[src/rtl/color_pkg.sv]
// Shared colour encoding and scanner state type for the parcel colour path.
// The colour codes match the parcel_color select of color_filter.
package color_pkg;

  typedef enum logic [2:0] {
    COLOR_NONE  = 3'd0,
    COLOR_RED   = 3'd1,
    COLOR_GREEN = 3'd2,
    COLOR_BLUE  = 3'd3
  } color_t;

  typedef enum logic [2:0] {
    S_IDLE     = 3'd0,
    S_WAIT_SOF = 3'd1,
    S_ACCUM    = 3'd2,
    S_DECIDE   = 3'd3,
    S_REPORT   = 3'd4
  } scan_state_t;

  // color_filter drives 15 for a matching pixel; anything else is a miss.
  localparam logic [3:0] HIT_PIXEL = 4'd15;

endpackage

[src/rtl/color_max3.sv]
// Combinational 3-way unsigned maximum over the red/green/blue hit counts.
// Ties resolve toward the lower colour code (red over green over blue).
module color_max3
  import color_pkg::*;
#(
  parameter int W = 8
) (
  input  logic [W-1:0] hit_r_i,
  input  logic [W-1:0] hit_g_i,
  input  logic [W-1:0] hit_b_i,
  output logic [2:0]   win_color_o,
  output logic [W-1:0] win_count_o
);

  logic [2:0]   best_color;
  logic [W-1:0] best_count;

  // Strict greater-than keeps the earlier (higher priority) colour on ties.
  always_comb begin
    best_color = COLOR_RED;
    best_count = hit_r_i;
    if (hit_g_i > best_count) begin
      best_color = COLOR_GREEN;
      best_count = hit_g_i;
    end
    if (hit_b_i > best_count) begin
      best_color = COLOR_BLUE;
      best_count = hit_b_i;
    end
  end

  assign win_color_o = best_color;
  assign win_count_o = best_count;

endmodule

[src/rtl/parcel_color_scanner.sv]
// Steps color_filter through red, green and blue frames, counts filter hits
// per frame and reports the dominant parcel colour to the sorter.
module parcel_color_scanner
  import color_pkg::*;
#(
  parameter int FRAME_PIXELS = 76800,
  parameter int MIN_HITS     = 256,
  parameter int COUNT_W      = $clog2(FRAME_PIXELS + 1)
) (
  input  logic               clk,
  input  logic               rst,
  input  logic               start_i,
  input  logic               sof_i,
  input  logic               pix_valid_i,
  input  logic [3:0]         filt_pixel_i,
  output logic [2:0]         filt_color_o,
  output logic               busy_o,
  output logic               done_o,
  output logic [2:0]         result_color_o,
  output logic [COUNT_W-1:0] result_count_o
);

  localparam logic [COUNT_W-1:0] FRAME_C    = COUNT_W'(FRAME_PIXELS);
  localparam logic [COUNT_W-1:0] MIN_HITS_C = COUNT_W'(MIN_HITS);

  scan_state_t        state_q, state_d;
  color_t             cur_q, cur_d;
  logic [COUNT_W-1:0] pix_cnt_q, pix_cnt_d;
  logic [COUNT_W-1:0] pix_cnt_inc;
  logic               hit_pix;
  logic               clr_all;
  logic               hit_reload;
  logic               hit_inc;
  logic [COUNT_W-1:0] hit_cnt [3];

  logic [2:0]         max_color;
  logic [COUNT_W-1:0] max_count;
  logic [2:0]         win_color_q, win_color_d;
  logic [COUNT_W-1:0] win_count_q, win_count_d;
  logic [2:0]         result_color_q;
  logic [COUNT_W-1:0] result_count_q;
  logic               done_q;

  assign hit_pix     = pix_valid_i && (filt_pixel_i == HIT_PIXEL);
  assign pix_cnt_inc = pix_cnt_q + 1'b1;

  // Next-state, counter control and colour select for the scan sequencer.
  always_comb begin
    state_d      = state_q;
    cur_d        = cur_q;
    pix_cnt_d    = pix_cnt_q;
    clr_all      = 1'b0;
    hit_reload   = 1'b0;
    hit_inc      = 1'b0;
    filt_color_o = COLOR_NONE;
    case (state_q)
      S_IDLE: begin
        if (start_i) begin
          cur_d     = COLOR_RED;
          pix_cnt_d = '0;
          clr_all   = 1'b1;
          state_d   = S_WAIT_SOF;
        end
      end
      S_WAIT_SOF: begin
        filt_color_o = cur_q;
        if (sof_i) begin
          // The sof cycle carries the first pixel of the frame.
          hit_reload = 1'b1;
          pix_cnt_d  = pix_valid_i ? COUNT_W'(1) : '0;
          state_d    = S_ACCUM;
        end
      end
      S_ACCUM: begin
        filt_color_o = cur_q;
        if (sof_i) begin
          // Early sof means the previous frame was short: start this colour over.
          hit_reload = 1'b1;
          pix_cnt_d  = pix_valid_i ? COUNT_W'(1) : '0;
        end else if (pix_valid_i) begin
          pix_cnt_d = pix_cnt_inc;
          hit_inc   = hit_pix;
          if (pix_cnt_inc == FRAME_C) begin
            case (cur_q)
              COLOR_RED:   begin cur_d = COLOR_GREEN; state_d = S_WAIT_SOF; end
              COLOR_GREEN: begin cur_d = COLOR_BLUE;  state_d = S_WAIT_SOF; end
              default:     state_d = S_DECIDE;
            endcase
          end
        end
      end
      S_DECIDE: state_d = S_REPORT;
      S_REPORT: state_d = S_IDLE;
      default:  state_d = S_IDLE;
    endcase
  end

  // Sequencer state, current colour and frame pixel counter.
  always_ff @(posedge clk) begin
    if (rst) begin
      state_q   <= S_IDLE;
      cur_q     <= COLOR_NONE;
      pix_cnt_q <= '0;
    end else begin
      state_q   <= state_d;
      cur_q     <= cur_d;
      pix_cnt_q <= pix_cnt_d;
    end
  end

  // One saturating hit counter per colour; only the active colour's counter moves.
  for (genvar gi = 0; gi < 3; gi++) begin : g_hit
    logic               sel;
    logic [COUNT_W-1:0] cnt_q;

    assign sel         = (cur_q == color_t'(3'(gi + 1)));
    assign hit_cnt[gi] = cnt_q;

    // Clear on scan start, reload on sof, count hits without wrapping.
    always_ff @(posedge clk) begin
      if (rst || clr_all) begin
        cnt_q <= '0;
      end else if (sel && hit_reload) begin
        cnt_q <= hit_pix ? COUNT_W'(1) : '0;
      end else if (sel && hit_inc && (cnt_q != '1)) begin
        cnt_q <= cnt_q + 1'b1;
      end
    end
  end

  color_max3 #(
    .W (COUNT_W)
  ) u_max3 (
    .hit_r_i     (hit_cnt[0]),
    .hit_g_i     (hit_cnt[1]),
    .hit_b_i     (hit_cnt[2]),
    .win_color_o (max_color),
    .win_count_o (max_count)
  );

  assign win_color_d = (max_count > MIN_HITS_C) ? max_color : COLOR_NONE;
  assign win_count_d = (max_count > MIN_HITS_C) ? max_count : '0;

  // Capture the thresholded winner in DECIDE, publish it with done in REPORT.
  always_ff @(posedge clk) begin
    if (rst) begin
      win_color_q    <= COLOR_NONE;
      win_count_q    <= '0;
      result_color_q <= COLOR_NONE;
      result_count_q <= '0;
      done_q         <= 1'b0;
    end else begin
      if (state_q == S_DECIDE) begin
        win_color_q <= win_color_d;
        win_count_q <= win_count_d;
      end
      if (state_q == S_REPORT) begin
        result_color_q <= win_color_q;
        result_count_q <= win_count_q;
      end
      done_q <= (state_q == S_REPORT);
    end
  end

  assign busy_o         = (state_q != S_IDLE);
  assign done_o         = done_q;
  assign result_color_o = result_color_q;
  assign result_count_o = result_count_q;

endmodule

[config.mk]
export PLATFORM = asap7
export DESIGN_NAME = parcel_color_scanner
export DESIGN_NICKNAME = d
export VERILOG_FILES = /design/src/rtl/color_pkg.sv /design/src/rtl/color_max3.sv /design/src/rtl/parcel_color_scanner.sv
export SDC_FILE = /design/constraint.sdc
export NUM_CORES = 1
export LEC_CHECK = 0
export BUFFER_PORTS_ARGS = -buffer_cell BUFx4_ASAP7_75t_R
export CORE_AREA = 1.2 1.2 14.2 14.4
export CORNER = TC
export CTS_BUF_LIST = BUFx4_ASAP7_75t_R BUFx8_ASAP7_75t_R
export DETAILED_ROUTE_END_ITERATION = 16
export DIE_AREA = 0 0 15.4 15.6
export PLACE_DENSITY = 0.84
export SLEW_MARGIN = 30
export SYNTH_ARGS = -nofsm -noshare
export SYNTH_HDL_FRONTEND = slang
export SYNTH_SLANG_ARGS = --single-unit
[constraint.sdc]
# times in ps, capacitances in fF
create_clock -name clk -period 650 [get_ports clk]
set_clock_uncertainty 5 [all_clocks]
set_input_delay 130 -clock clk [delete_from_list [all_inputs] [get_ports clk]]
set_output_delay 130 -clock clk [all_outputs]
set_load 0.5 [all_outputs]
==> results of run 1 <==
-- worst reg2reg max path, delay by kind of cell (launching register included) --
family	cells	stage delay (ps)
AO/OA/AOI/OAI	9	279
XOR/XNOR	1	37
buffers and inverters	2	69
flip-flops	1	74
AND/OR/NAND/NOR	5	174
-- path summary, 6_finish.rpt --
| check | cells after the start | start | endpoint | slack [ps] |
|---|---|---|---|---|
| setup / recovery | 17 | g_hit[1].cnt_q[1] | win_count_q[8] | 11 |
| hold / removal | 1 | win_count_q[14] | win_count_q[14] | 54 |
| setup reg to reg | 17 | g_hit[1].cnt_q[1] | win_count_q[8] | 11 |
| hold reg to reg | 1 | win_count_q[14] | win_count_q[14] | 54 |
-- what timing repair did --
| item | CTS | global route |
|---|---|---|
| gates resized for setup | 0 | 4 |
| setup buffers | 0 | 1 |
| endpoints found under the setup margin | 0 | 11 |
-- routing by layer --
metal	up-vias	GRT usage (%)	share of wire, %
M1	3092	-	-
M2	4262	22.47	36
M3	535	21.49	51
M4	57	1.620	9.7
M5	0	3.333	3.2
M6	0	0	0
M7	-	0	0
-- logic make-up after synthesis --
| group | count (synthesis) | synth area share [%] |
|---|---|---|
| compound gates | 226 | 24.87 |
| xor+xnor | 42 | 6.403 |
| fa+ha+maj | 4 | 0.4936 |
| buf+inv | 153 | 8.870 |
| flops | 112 | 30.71 |
| other cells | 1 | 0.04113 |
| simple gates | 335 | 28.61 |
-- power by group through the flow --
stage / sequential [W] / clock, W / combinational (W)
2_1_floorplan: 0.000227 / 0 / 0.000155
3_3_place_gp: 0.000228 / 0 / 0.000163
3_5_place_dp: 0.000229 / 0 / 0.000167
4_1_cts: 0.000219 / 0.000105 / 0.000168
5_1_grt: 0.000220 / 0.000110 / 0.000184
6_report: 0.000219 / 0.000104 / 0.000178
-- state kept, by name, indices dropped and copies added (netlist names) --
signal / cells
g_hit.cnt_q: 51
pix_cnt_q: 17
result_count_o: 17
win_count_q: 17
state_q: 3
cur_q: 2
result_color_o: 2
win_color_q: 2
done_o: 1
-- cell type report --
cell class | count | area [um2]
Multi-Input combinational cell | 608 | 64.49
Sequential cell | 112 | 32.67
Clock buffer | 9 | 0.9185
Tap cell | 96 | 2.799
Timing Repair Buffer | 79 | 7.421
Inverter | 86 | 3.762
Clock inverter | 6 | 1.239
Fill cell | 809 | 53.87
Tie cell | 2 | 0.08748
-- through the flow --
stage	total power (W)	setup slack [ps]	hold WS, ps
after detailed placement	0.0003960	4.580	56.19
after CTS	0.0004919	0.4040	55.26
final	0.0005008	11.34	54.42
after global routing	0.0005141	1.037	57.06
after floorplan	0.0003811	51.92	53.69
after global placement	0.0003919	18.77	55.26
-- cells in the mapped netlist (all sizes together) (13+ instances only) --
cell    number  share of area (%)
AND4        13                1.3
AO21        51                4.2
OR4         24                2.3
OR2         19                1.6
NOR2        23                1.9
NAND2       74                6.1
DFFHQN     112                 31
AOI21       18                2.0
OR3         56                4.6
AND2        56                4.7
OA211       57                6.3
OA21        24                2.3
XNOR2       36                5.5
OAI21       26                2.9
BUF         67                5.3
AND3        56                4.6
INV         86                3.5
==> impl_metrics.py, run 1 <==
metrics = {
    "outcome": {
        "outcome": "finished clean",
    },
    "global_route": {
        "grt_pass1_wl_um": 3300,
        "grt_max_degree": 39,
        "gr-total-overflow": 0,
        "grt_pass1_vias": 7118,
        "track_usage_pct": 10.12,
    },
    "cts": {
        "clk_latency_ps": 72,
        "cts_sinks": 112,
        "hold_buffers": 0,
        "htreeDepth": 3,
        "clock_path_buffers": 2,
        "path_clk_slew_ps": 33,
        "numCtsBuffers": 9,
        "cts_root_buf": "BUFx4",
        "cts_tree": "done",
    },
    "power": {
        "p_switching_w": 0.0001816,
        "combPwrFrac_pct": 35.4,
        "clkPwrFrac_pct": 20.8,
        "ir_drop_mv": 2.108,
        "internal_power_w": 0.0003191,
        "leakage_nw": 123.5,
        "power.density_mw_per_mm2": 4417,
        "swShare_pct": 36.26,
        "seq_power_share_pct": 43.8,
    },
    "logic_synthesis": {
        "synth-seq-area-share_pct": 30.71,
        "yosys.cell_types.count": 41,
        "synthArstFlopShare_pct": 0,
        "synth_flop_cell": "DFFHQNx1",
        "mappedNetlistArea_um2": 106.3,
        "syn_area_per_cell_um2": 0.1218,
        "syn_inst": 873,
        "yosys_register_bits": 112,
        "yosysWarnings": 1,
    },
    "timing": {
        "tns_ps": 0,
        "relSlewSlack_pct": 62.49,
        "tightest_slew_ps": 120.0,
        "rsz0062_at_grt": "false",
        "max_freq_mhz": 1566,
        "fin_crit_sh_pct": 98.26,
        "hold_viol": 0,
        "maxSlewViolCount": 0,
        "setup_violations": 0,
        "fin_crit_ps": 638.7,
    },
    "critical_path": {
        "critPathTopFamily": "compound AO/OA/AOI/OAI gates",
        "crit_chain": "AND2x2 > OA222x2 > OA211x2 > OAI21x1 > NAND2x2 > BUFx3 > OA211x2 > AO21x1 > XNOR2x2 > AND3x1 > AND4x2 > AOI211x1 > BUFx3 > OR5x1 > AO22x2 > OA211x2 > OA21x2",
        "crit_top_cell": "OA211x2",
        "slowest_stage": "DFFHQNx1",
        "startpoint_type": "flop",
        "endpoint_kind": "flop",
        "critPathKind": "reg -> reg",
        "critPathBufInv": 2,
        "cpPeakStageDelay_ps": 74,
        "arrival_ps": 701,
        "worstPathRequired_ps": 712,
        "worstPathMaxFanout": 12,
    },
    "placement": {
        "place_area_um2": 110.9,
        "dp.cells": 981,
        "port_buffers": 31,
        "hpwl_um": 1585,
        "gp_congestion": 0.6140,
    },
    "routing": {
        "vias": 7946,
        "drt-pass1-iter-count": 4,
        "wl_m2_um": 737,
        "wl_m4_um": 199,
        "finalWirelength_um": 2049,
        "wl_m3_um": 1045,
        "wl_per_cell_um": 2.053,
        "viasPerCell": 7.962,
        "post-route-drc-count": 0,
        "drt_iter0_markers": 264,
        "ant_nets": 0,
    },
    "worst_hold_path": {
        "hold_class": "reg -> reg",
    },
    "finish": {
        "antenna_cells": 0,
        "design_area_um2": 113.4,
        "area_growth_pct": 6.622,
        "final_common_cell": "DFFHQNx1",
        "layout.cells.non_filler": 998,
        "final_util_pct": 67.79,
        "drive_gt1_share_pct": 33.70,
        "nets": 907,
        "final_cell_mix": "111 x DFFHQNx1, 86 x INVx1, 72 x NAND2x1, 57 x OA211x2",
    },
    "die": {
        "core_um2": 167.3,
        "start_util_pct": 63.58,
        "num_rows": 48,
        "die_height_um": 15.60,
        "fp.dieW_um": 15.40,
        "io_pins": 34,
        "die_area_um2": 240.2,
    },
    "run": {
        "max_cap_viol_count": 0,
    },
}
Power figures use the tool's default switching activity.
==> run 2, diff against run 1 <==
--- a/config.mk
+++ b/config.mk
@@ -6,13 +6,15 @@
 export NUM_CORES = 1
 export LEC_CHECK = 0
 export BUFFER_PORTS_ARGS = -buffer_cell BUFx4_ASAP7_75t_R
-export CORE_AREA = 1.2 1.2 14.2 14.4
+export CORE_AREA = 1.2 1.2 14.5 14.7
 export CORNER = TC
-export CTS_BUF_LIST = BUFx4_ASAP7_75t_R BUFx8_ASAP7_75t_R
+export CTS_BUF_LIST = BUFx16f_ASAP7_75t_R
 export DETAILED_ROUTE_END_ITERATION = 16
-export DIE_AREA = 0 0 15.4 15.6
-export PLACE_DENSITY = 0.84
+export DIE_AREA = 0 0 15.7 15.9
+export PLACE_DENSITY = 0.83
 export SLEW_MARGIN = 30
 export SYNTH_ARGS = -nofsm -noshare
 export SYNTH_HDL_FRONTEND = slang
+export SYNTH_HIERARCHICAL = 1
+export SYNTH_MINIMUM_KEEP_SIZE = 0
 export SYNTH_SLANG_ARGS = --single-unit
==> constraint.sdc (replaced) <==
# times in ps, capacitances in fF
create_clock -name clk -period 760 [get_ports clk]
set_clock_uncertainty 5 [all_clocks]
set_input_delay 152 -clock clk [delete_from_list [all_inputs] [get_ports clk]]
set_output_delay 152 -clock clk [all_outputs]
set_load 0.5 [all_outputs]
==> impl_metrics.py, run 2 <==
metrics = {
    "routing": {
        "vias": 8653,
        "wl_m3_um": 1163,
        "wl_m4_um": 217,
        "post-route-drc-count": 0,
        "drt-pass1-iter-count": 4,
        "ant_nets": 0,
        "drt_iter0_markers": 276,
        "wl_per_cell_um": 2.024,
        "wl_m2_um": 822,
        "viasPerCell": 7.781,
        "finalWirelength_um": 2251,
    },
    "cts": {
        "hold_buffers": 0,
        "clock_path_buffers": 2,
        "htreeDepth": 4,
        "cts_tree": "done",
        "cts_root_buf": "BUFx16f",
        "cts_sinks": 114,
        "numCtsBuffers": 17,
        "clk_latency_ps": 59,
        "path_clk_slew_ps": 10,
    },
    "logic_synthesis": {
        "syn-num-nets": 945,
        "yosys_register_bits": 114,
        "synth-seq-area-share_pct": 30.01,
        "synth_flop_cell": "DFFHQNx1",
        "synthArstFlopShare_pct": 0,
        "synth_most_common_cell": "INVx1",
        "mappedNetlistArea_um2": 110.8,
        "synth_largest_area_cell": "DFFHQNx1",
        "syn_inst": 936,
        "ys_top_cells_by_area": "DFFHQNx1 30%, AO21x1 6.5%, OA211x2 6.4%, INVx1 6.0%, XNOR2x2 4.6%",
        "netlist.area_leader.share_pct": 30.01,
        "syn_area_per_cell_um2": 0.1184,
        "yosysWarnings": 33,
        "synth_common_cells": "153 x INVx1, 114 x DFFHQNx1, 82 x AO21x1",
        "yosys.cell_types.count": 45,
    },
    "global_route": {
        "grt_pass1_vias": 7514,
        "grt_pass1_wl_um": 3534,
        "gr-total-overflow": 0,
        "track_usage_pct": 10.78,
        "grt_max_degree": 54,
    },
    "critical_path": {
        "slowest_stage": "OR4x2",
        "path_depth": 21,
        "rr_startpoint": "g_hit[1].cnt_q[15]",
        "arrival_ps": 794,
        "startpoint_type": "flop",
        "r2r.worst_path.cells": 21,
        "critPathTopFamily": "simple AND/OR/NAND/NOR gates",
        "worstPathRequired_ps": 805,
        "reg2reg_to": "win_count_q[5]",
        "endpoint_kind": "flop",
        "crit_chain": "INVx2 > XOR2x2 > AO221x1 > OR4x1 > OR4x2 > BUFx6f > OA211x2 > AO21x1 > XNOR2x2 > AND5x2 > AND4x2 > AO211x2 > NAND2x2 > BUFx6f > OA21x2 > OR4x1 > OR5x1 > AO21x1 > AND4x2 > AO22x1 > AND2x2",
        "cpPeakStageDelay_ps": 62,
        "ff2ff_setup_slack_ps": 10,
        "worstPathMaxFanout": 8,
        "critPathKind": "reg -> reg",
        "critPathBufInv": 3,
    },
    "worst_hold_path": {
        "hold_path_depth": 1,
        "min_to": "g_hit[2].cnt_q[16]",
        "hold_class": "reg -> reg",
        "min_from": "g_hit[2].cnt_q[16]",
    },
    "finish": {
        "area_growth_pct": 13.23,
        "drive_gt1_share_pct": 36.19,
        "regMostFlops": "g_hit.cnt_q",
        "fillers": 871,
        "final_common_cell": "INVx1",
        "largest_reg_flops": 51,
        "final_cell_mix": "150 x INVx1, 114 x DFFHQNx1, 80 x AO21x1, 61 x OA211x2, 50 x AND2x2",
        "nets": 1011,
        "antenna_cells": 0,
    },
    "timing": {
        "tns_ps": 0,
        "fin_crit_sh_pct": 98.64,
        "relSlewSlack_pct": 35.00,
        "maxSlewViolCount": 0,
        "tightest_slew_ps": 208.0,
        "setup_violations": 0,
        "hold_viol": 0,
        "fin_crit_ps": 749.7,
        "max_freq_mhz": 1334,
    },
    "power": {
        "power.density_mw_per_mm2": 4945,
        "ir_drop_mv": 2.024,
        "leakage_nw": 141.9,
        "totalPowerFinal_w": 0.0006203,
    },
    "die": {
        "num_rows": 49,
        "fp.dieW_um": 15.70,
        "io_pins": 34,
        "start_util_pct": 63.29,
        "die_area_um2": 249.6,
        "die_height_um": 15.90,
        "core_um2": 175.0,
    },
    "run": {
        "max_cap_viol_count": 0,
    },
    "placement": {
        "gp_congestion": 0.5824,
        "hpwl_um": 1650,
        "port_buffers": 32,
    },
    "outcome": {
        "outcome": "finished clean",
    },
}
run 2: cell count changes after synthesis, sizes merged, moves of 5 or more:
| cell | change |
|---|---|
| AOI211 | -5 |
| AND4 | +6 |
| INV | +68 |
| NAND2 | -25 |
| AOI22 | -6 |
| NOR3 | +6 |
| AND3 | -7 |
| AO21 | +31 |
| OR3 | -13 |
| BUF | -21 |
| NOR2 | +10 |
| AO22 | +14 |
| OR4 | -7 |
| OA21 | +17 |
run 2: worst max path at each step:
stage,start,end,slack [ps]
4_1_cts,g_hit[1].cnt_q[11],win_count_q[2],0.9
5_1_grt,g_hit[0].cnt_q[16],win_count_q[2],-2
6_report,g_hit[1].cnt_q[15],win_count_q[5],10
3_3_place_gp,g_hit[1].cnt_q[16],win_count_q[0],2
3_5_place_dp,g_hit[1].cnt_q[16],win_count_q[8],-11
2_1_floorplan,g_hit[0].cnt_q[12],win_color_q[0],0.4
run 2: per-layer routing:
metal / GRT usage [%] / share of wire (%) / vias up
M1: - / - / 3378
M2: 24.07 / 37 / 4683
M3: 22.96 / 52 / 542
M4: 2.240 / 9.6 / 50
M5: 2.630 / 2.1 / 0
M6: 0 / 0 / 0
M7: 0 / 0 / -
run 2: kinds of logic after synthesis:
group	count (synthesis)	share of synthesized area (%)
AO/OA/AOI/OAI	280	28.59
XOR/XNOR	40	5.791
adder cells (fa/ha/maj)	5	0.5923
buffers and inverters	200	9.976
flip-flops	114	30.01
other	2	0.07897
AND/OR/NAND/NOR	295	24.97
run 2: layout make-up:
cell class | instances | area (um2) | share of cell area, %
multi-input cells | 622 | 66.78 | 53.24
flip-flops and latches | 114 | 33.24 | 26.50
repair buffers | 91 | 8.763 | 6.986
inverters | 154 | 6.838 | 5.452
clock buffers | 19 | 6.094 | 4.859
well taps | 98 | 2.858 | 2.278
clock inverters | 12 | 0.7727 | 0.6161
tie cells | 2 | 0.08748 | 0.06974
run 2: what timing repair did:
action,4_1_cts,5_1_grt
endpoints found under the setup margin,11,11
setup buffers,3,13
pin swaps,1,6
gates cloned,0,5
resized for setup,1,15
run 2: through the flow:
stage / hold WS [ps] / cell area [um2] / setup slack [ps] / cells / utilization [%]
2_1_floorplan: 49.60 / 110.8 / 0.4146 / 936 / -
6_report: 52.75 / 125.4 / 10.32 / 1112 / 71.66
3_3_place_gp: 51.48 / 116.2 / 1.745 / 1060 / 66.41
5_1_grt: 53.79 / 125.4 / -2.218 / 1112 / 71.66
4_1_cts: 53.07 / 123.4 / 0.8881 / 1094 / 70.52
3_5_place_dp: 52.10 / 116.2 / -11.35 / 1060 / 66.41
run 2: power breakdown:
group          switching, W  internal [W]
Sequential        0.0000122      0.000196
Combinational     0.0000820     0.0000669
Clock             0.0000883      0.000175
Total              0.000183      0.000438
==> run 3, diff against run 2 <==
--- a/config.mk
+++ b/config.mk
@@ -6,12 +6,12 @@
 export NUM_CORES = 1
 export LEC_CHECK = 0
 export BUFFER_PORTS_ARGS = -buffer_cell BUFx4_ASAP7_75t_R
-export CORE_AREA = 1.2 1.2 14.5 14.7
+export CORE_AREA = 1.2 1.2 14.6 14.8
 export CORNER = TC
 export CTS_BUF_LIST = BUFx16f_ASAP7_75t_R
 export DETAILED_ROUTE_END_ITERATION = 16
-export DIE_AREA = 0 0 15.7 15.9
-export PLACE_DENSITY = 0.83
+export DIE_AREA = 0 0 15.8 16
+export PLACE_DENSITY = 0.82
 export SLEW_MARGIN = 30
 export SYNTH_ARGS = -nofsm -noshare
 export SYNTH_HDL_FRONTEND = slang
==> constraint.sdc (replaced) <==
# times in ps, capacitances in fF
create_clock -name clk -period 850 [get_ports clk]
set_clock_uncertainty 5 [all_clocks]
set_input_delay 170 -clock clk [delete_from_list [all_inputs] [get_ports clk]]
set_output_delay 170 -clock clk [all_outputs]
set_load 0.5 [all_outputs]
==> impl_metrics.py, run 3 (synthesis gave the netlist of run 2 again) <==
metrics = {
    "outcome": {
        "outcome": "finished clean",
    },
    "power": {
        "totalPowerFinal_w": 0.0005490,
        "power.density_mw_per_mm2": 4572,
        "ir_drop_mv": 1.854,
        "swShare_pct": 29.41,
        "leakage_nw": 129.2,
        "clkPwrFrac_pct": 43.0,
        "combPwrFrac_pct": 23.0,
        "seq_power_share_pct": 33.9,
        "internal_power_w": 0.0003874,
        "p_switching_w": 0.0001615,
    },
    "die": {
        "io_pins": 34,
        "die_height_um": 16,
        "start_util_pct": 62.78,
        "fp.dieW_um": 15.80,
        "num_rows": 49,
        "core_um2": 176.5,
        "die_area_um2": 252.8,
    },
    "timing": {
        "fin_crit_sh_pct": 97.97,
        "rsz0062_at_grt": "false",
        "setup_violations": 0,
        "relSlewSlack_pct": 35.31,
        "hold_viol": 0,
        "tightest_slew_ps": 207.0,
        "max_freq_mhz": 1201,
        "fin_crit_ps": 832.7,
        "maxSlewViolCount": 0,
        "whs_ps": 51.77,
        "tns_ps": 0,
    },
    "finish": {
        "final_common_cell": "INVx1",
        "regMostFlops": "g_hit.cnt_q",
        "final_cell_mix": "155 x INVx1, 114 x DFFHQNx1, 82 x AO21x1, 61 x OA211x2, 50 x AND2x2",
        "largest_reg_flops": 51,
        "area_growth_pct": 8.397,
        "multi_input_area_um2": 66.40,
        "nets": 957,
        "antenna_cells": 0,
        "ff_latch_area_um2": 33.24,
        "drive_gt1_share_pct": 31.77,
        "fillers": 898,
    },
    "worst_hold_path": {
        "hold_class": "reg -> reg",
        "hold_path_depth": 1,
    },
    "placement": {
        "port_buffers": 32,
        "hpwl_um": 1603,
        "gp_congestion": 0.5883,
    },
    "cts": {
        "cts_root_buf": "BUFx16f",
        "numCtsBuffers": 17,
        "path_clk_slew_ps": 11,
        "cts_sinks": 114,
        "clk_latency_ps": 66,
        "cts_tree": "done",
        "cts_resized": 0,
        "clock_path_buffers": 2,
        "postCtsSetupRepairBufs": 0,
        "htreeDepth": 4,
        "hold_buffers": 0,
    },
    "routing": {
        "wl_per_cell_um": 2.057,
        "finalWirelength_um": 2176,
        "post-route-drc-count": 0,
        "drt-pass1-iter-count": 4,
        "wl_m2_um": 864,
        "wl_m4_um": 175,
        "viasPerCell": 7.780,
        "drt_iter0_markers": 281,
        "wl_m3_um": 1096,
        "vias": 8231,
        "ant_nets": 0,
    },
    "critical_path": {
        "worstPathMaxFanout": 19,
        "crit_chain": "INVx1 > XOR2x2 > AO221x1 > OR4x1 > OR4x2 > BUFx3 > OA211x2 > AO21x1 > XNOR2x2 > AND5x2 > AND4x2 > AO211x2 > NAND2x2 > OA21x2 > OR4x1 > OR5x1 > AO21x1 > AND4x1 > AO22x1 > AND2x2",
        "r2r.worst_path.cells": 20,
        "worstPathRequired_ps": 893,
        "ff2ff_setup_slack_ps": 17,
        "arrival_ps": 875,
        "critPathKind": "reg -> reg",
        "startpoint_type": "flop",
        "endpoint_kind": "flop",
        "cpPeakStageDelay_ps": 58,
        "slowest_stage": "DFFHQNx1",
    },
    "global_route": {
        "gr-total-overflow": 0,
        "grt_pass1_vias": 7078,
        "grt_max_degree": 55,
        "track_usage_pct": 10.31,
        "grt_pass1_wl_um": 3442,
    },
    "run": {
        "max_cap_viol_count": 0,
    },
}
==> run 3: cell count changes in the layout (fill, tap and decap cells not counted), sizes merged <==
cell / previous run / this run
AND4: 20 / 19
BUF: 110 / 58
OAI21: 26 / 25
==> run 3: layout make-up <==
cell class	count	share of cell area, %
repair buffers	39	3.230
clock buffers	19	5.075
tie cells	2	0.07285
well taps	98	2.380
multi-input cells	620	55.29
inverters	154	5.622
clock inverters	12	0.6435
flip-flops and latches	114	27.68
==> run 3: worst paths after layout <==
kind / startpoint / end
max: g_hit[1].cnt_q[11] / win_count_q[8]
min: g_hit[2].cnt_q[16] / g_hit[2].cnt_q[16]
max reg2reg: g_hit[1].cnt_q[11] / win_count_q[8]
min reg2reg: g_hit[2].cnt_q[16] / g_hit[2].cnt_q[16]
==> run 3: critical path, delay by kind of cell, from the launching register on <==
kind                      cells  cell delay (ps)
AOI/OAI and AO/OA             7              260
xor gates and xnor gates      2               68
buffers and inverters         2               67
DFF                           1               58
and+or+nand+nor               9              350
==> run 3: layer usage <==
| layer | track usage, % | share of wire, % | up-vias |
|---|---|---|---|
| M7 | 0 | 0 | - |
| M6 | 0 | 0 | 0 |
| M5 | 2.284 | 1.9 | 0 |
| M4 | 2.034 | 8.0 | 48 |
| M3 | 20.83 | 50 | 444 |
| M2 | 24.73 | 40 | 4474 |
| M1 | - | - | 3265 |
==> run 3: stage by stage <==
stage                     instances  area, um2  worst slack, ps  utilization (%)
final                          1058      120.1            17.25            68.05
after global placement         1027      113.2            54.08            64.16
after global routing           1058      120.1           0.5616            68.05
after CTS                      1058      120.1            31.61            68.05
after floorplan                 936      110.8            79.97                -
after detailed placement       1027      113.2            43.80            64.16
==> run 3: power groups by stage <==
stage	clock network [W]	registers [W]	logic, W
finish	0.000236	0.000186	0.000126
global route	0.000243	0.000187	0.000133
CTS	0.000237	0.000186	0.000126
detailed placement	0	0.000190	0.000125
global placement	0	0.000190	0.000125
floorplan	0	0.000184	0.000121
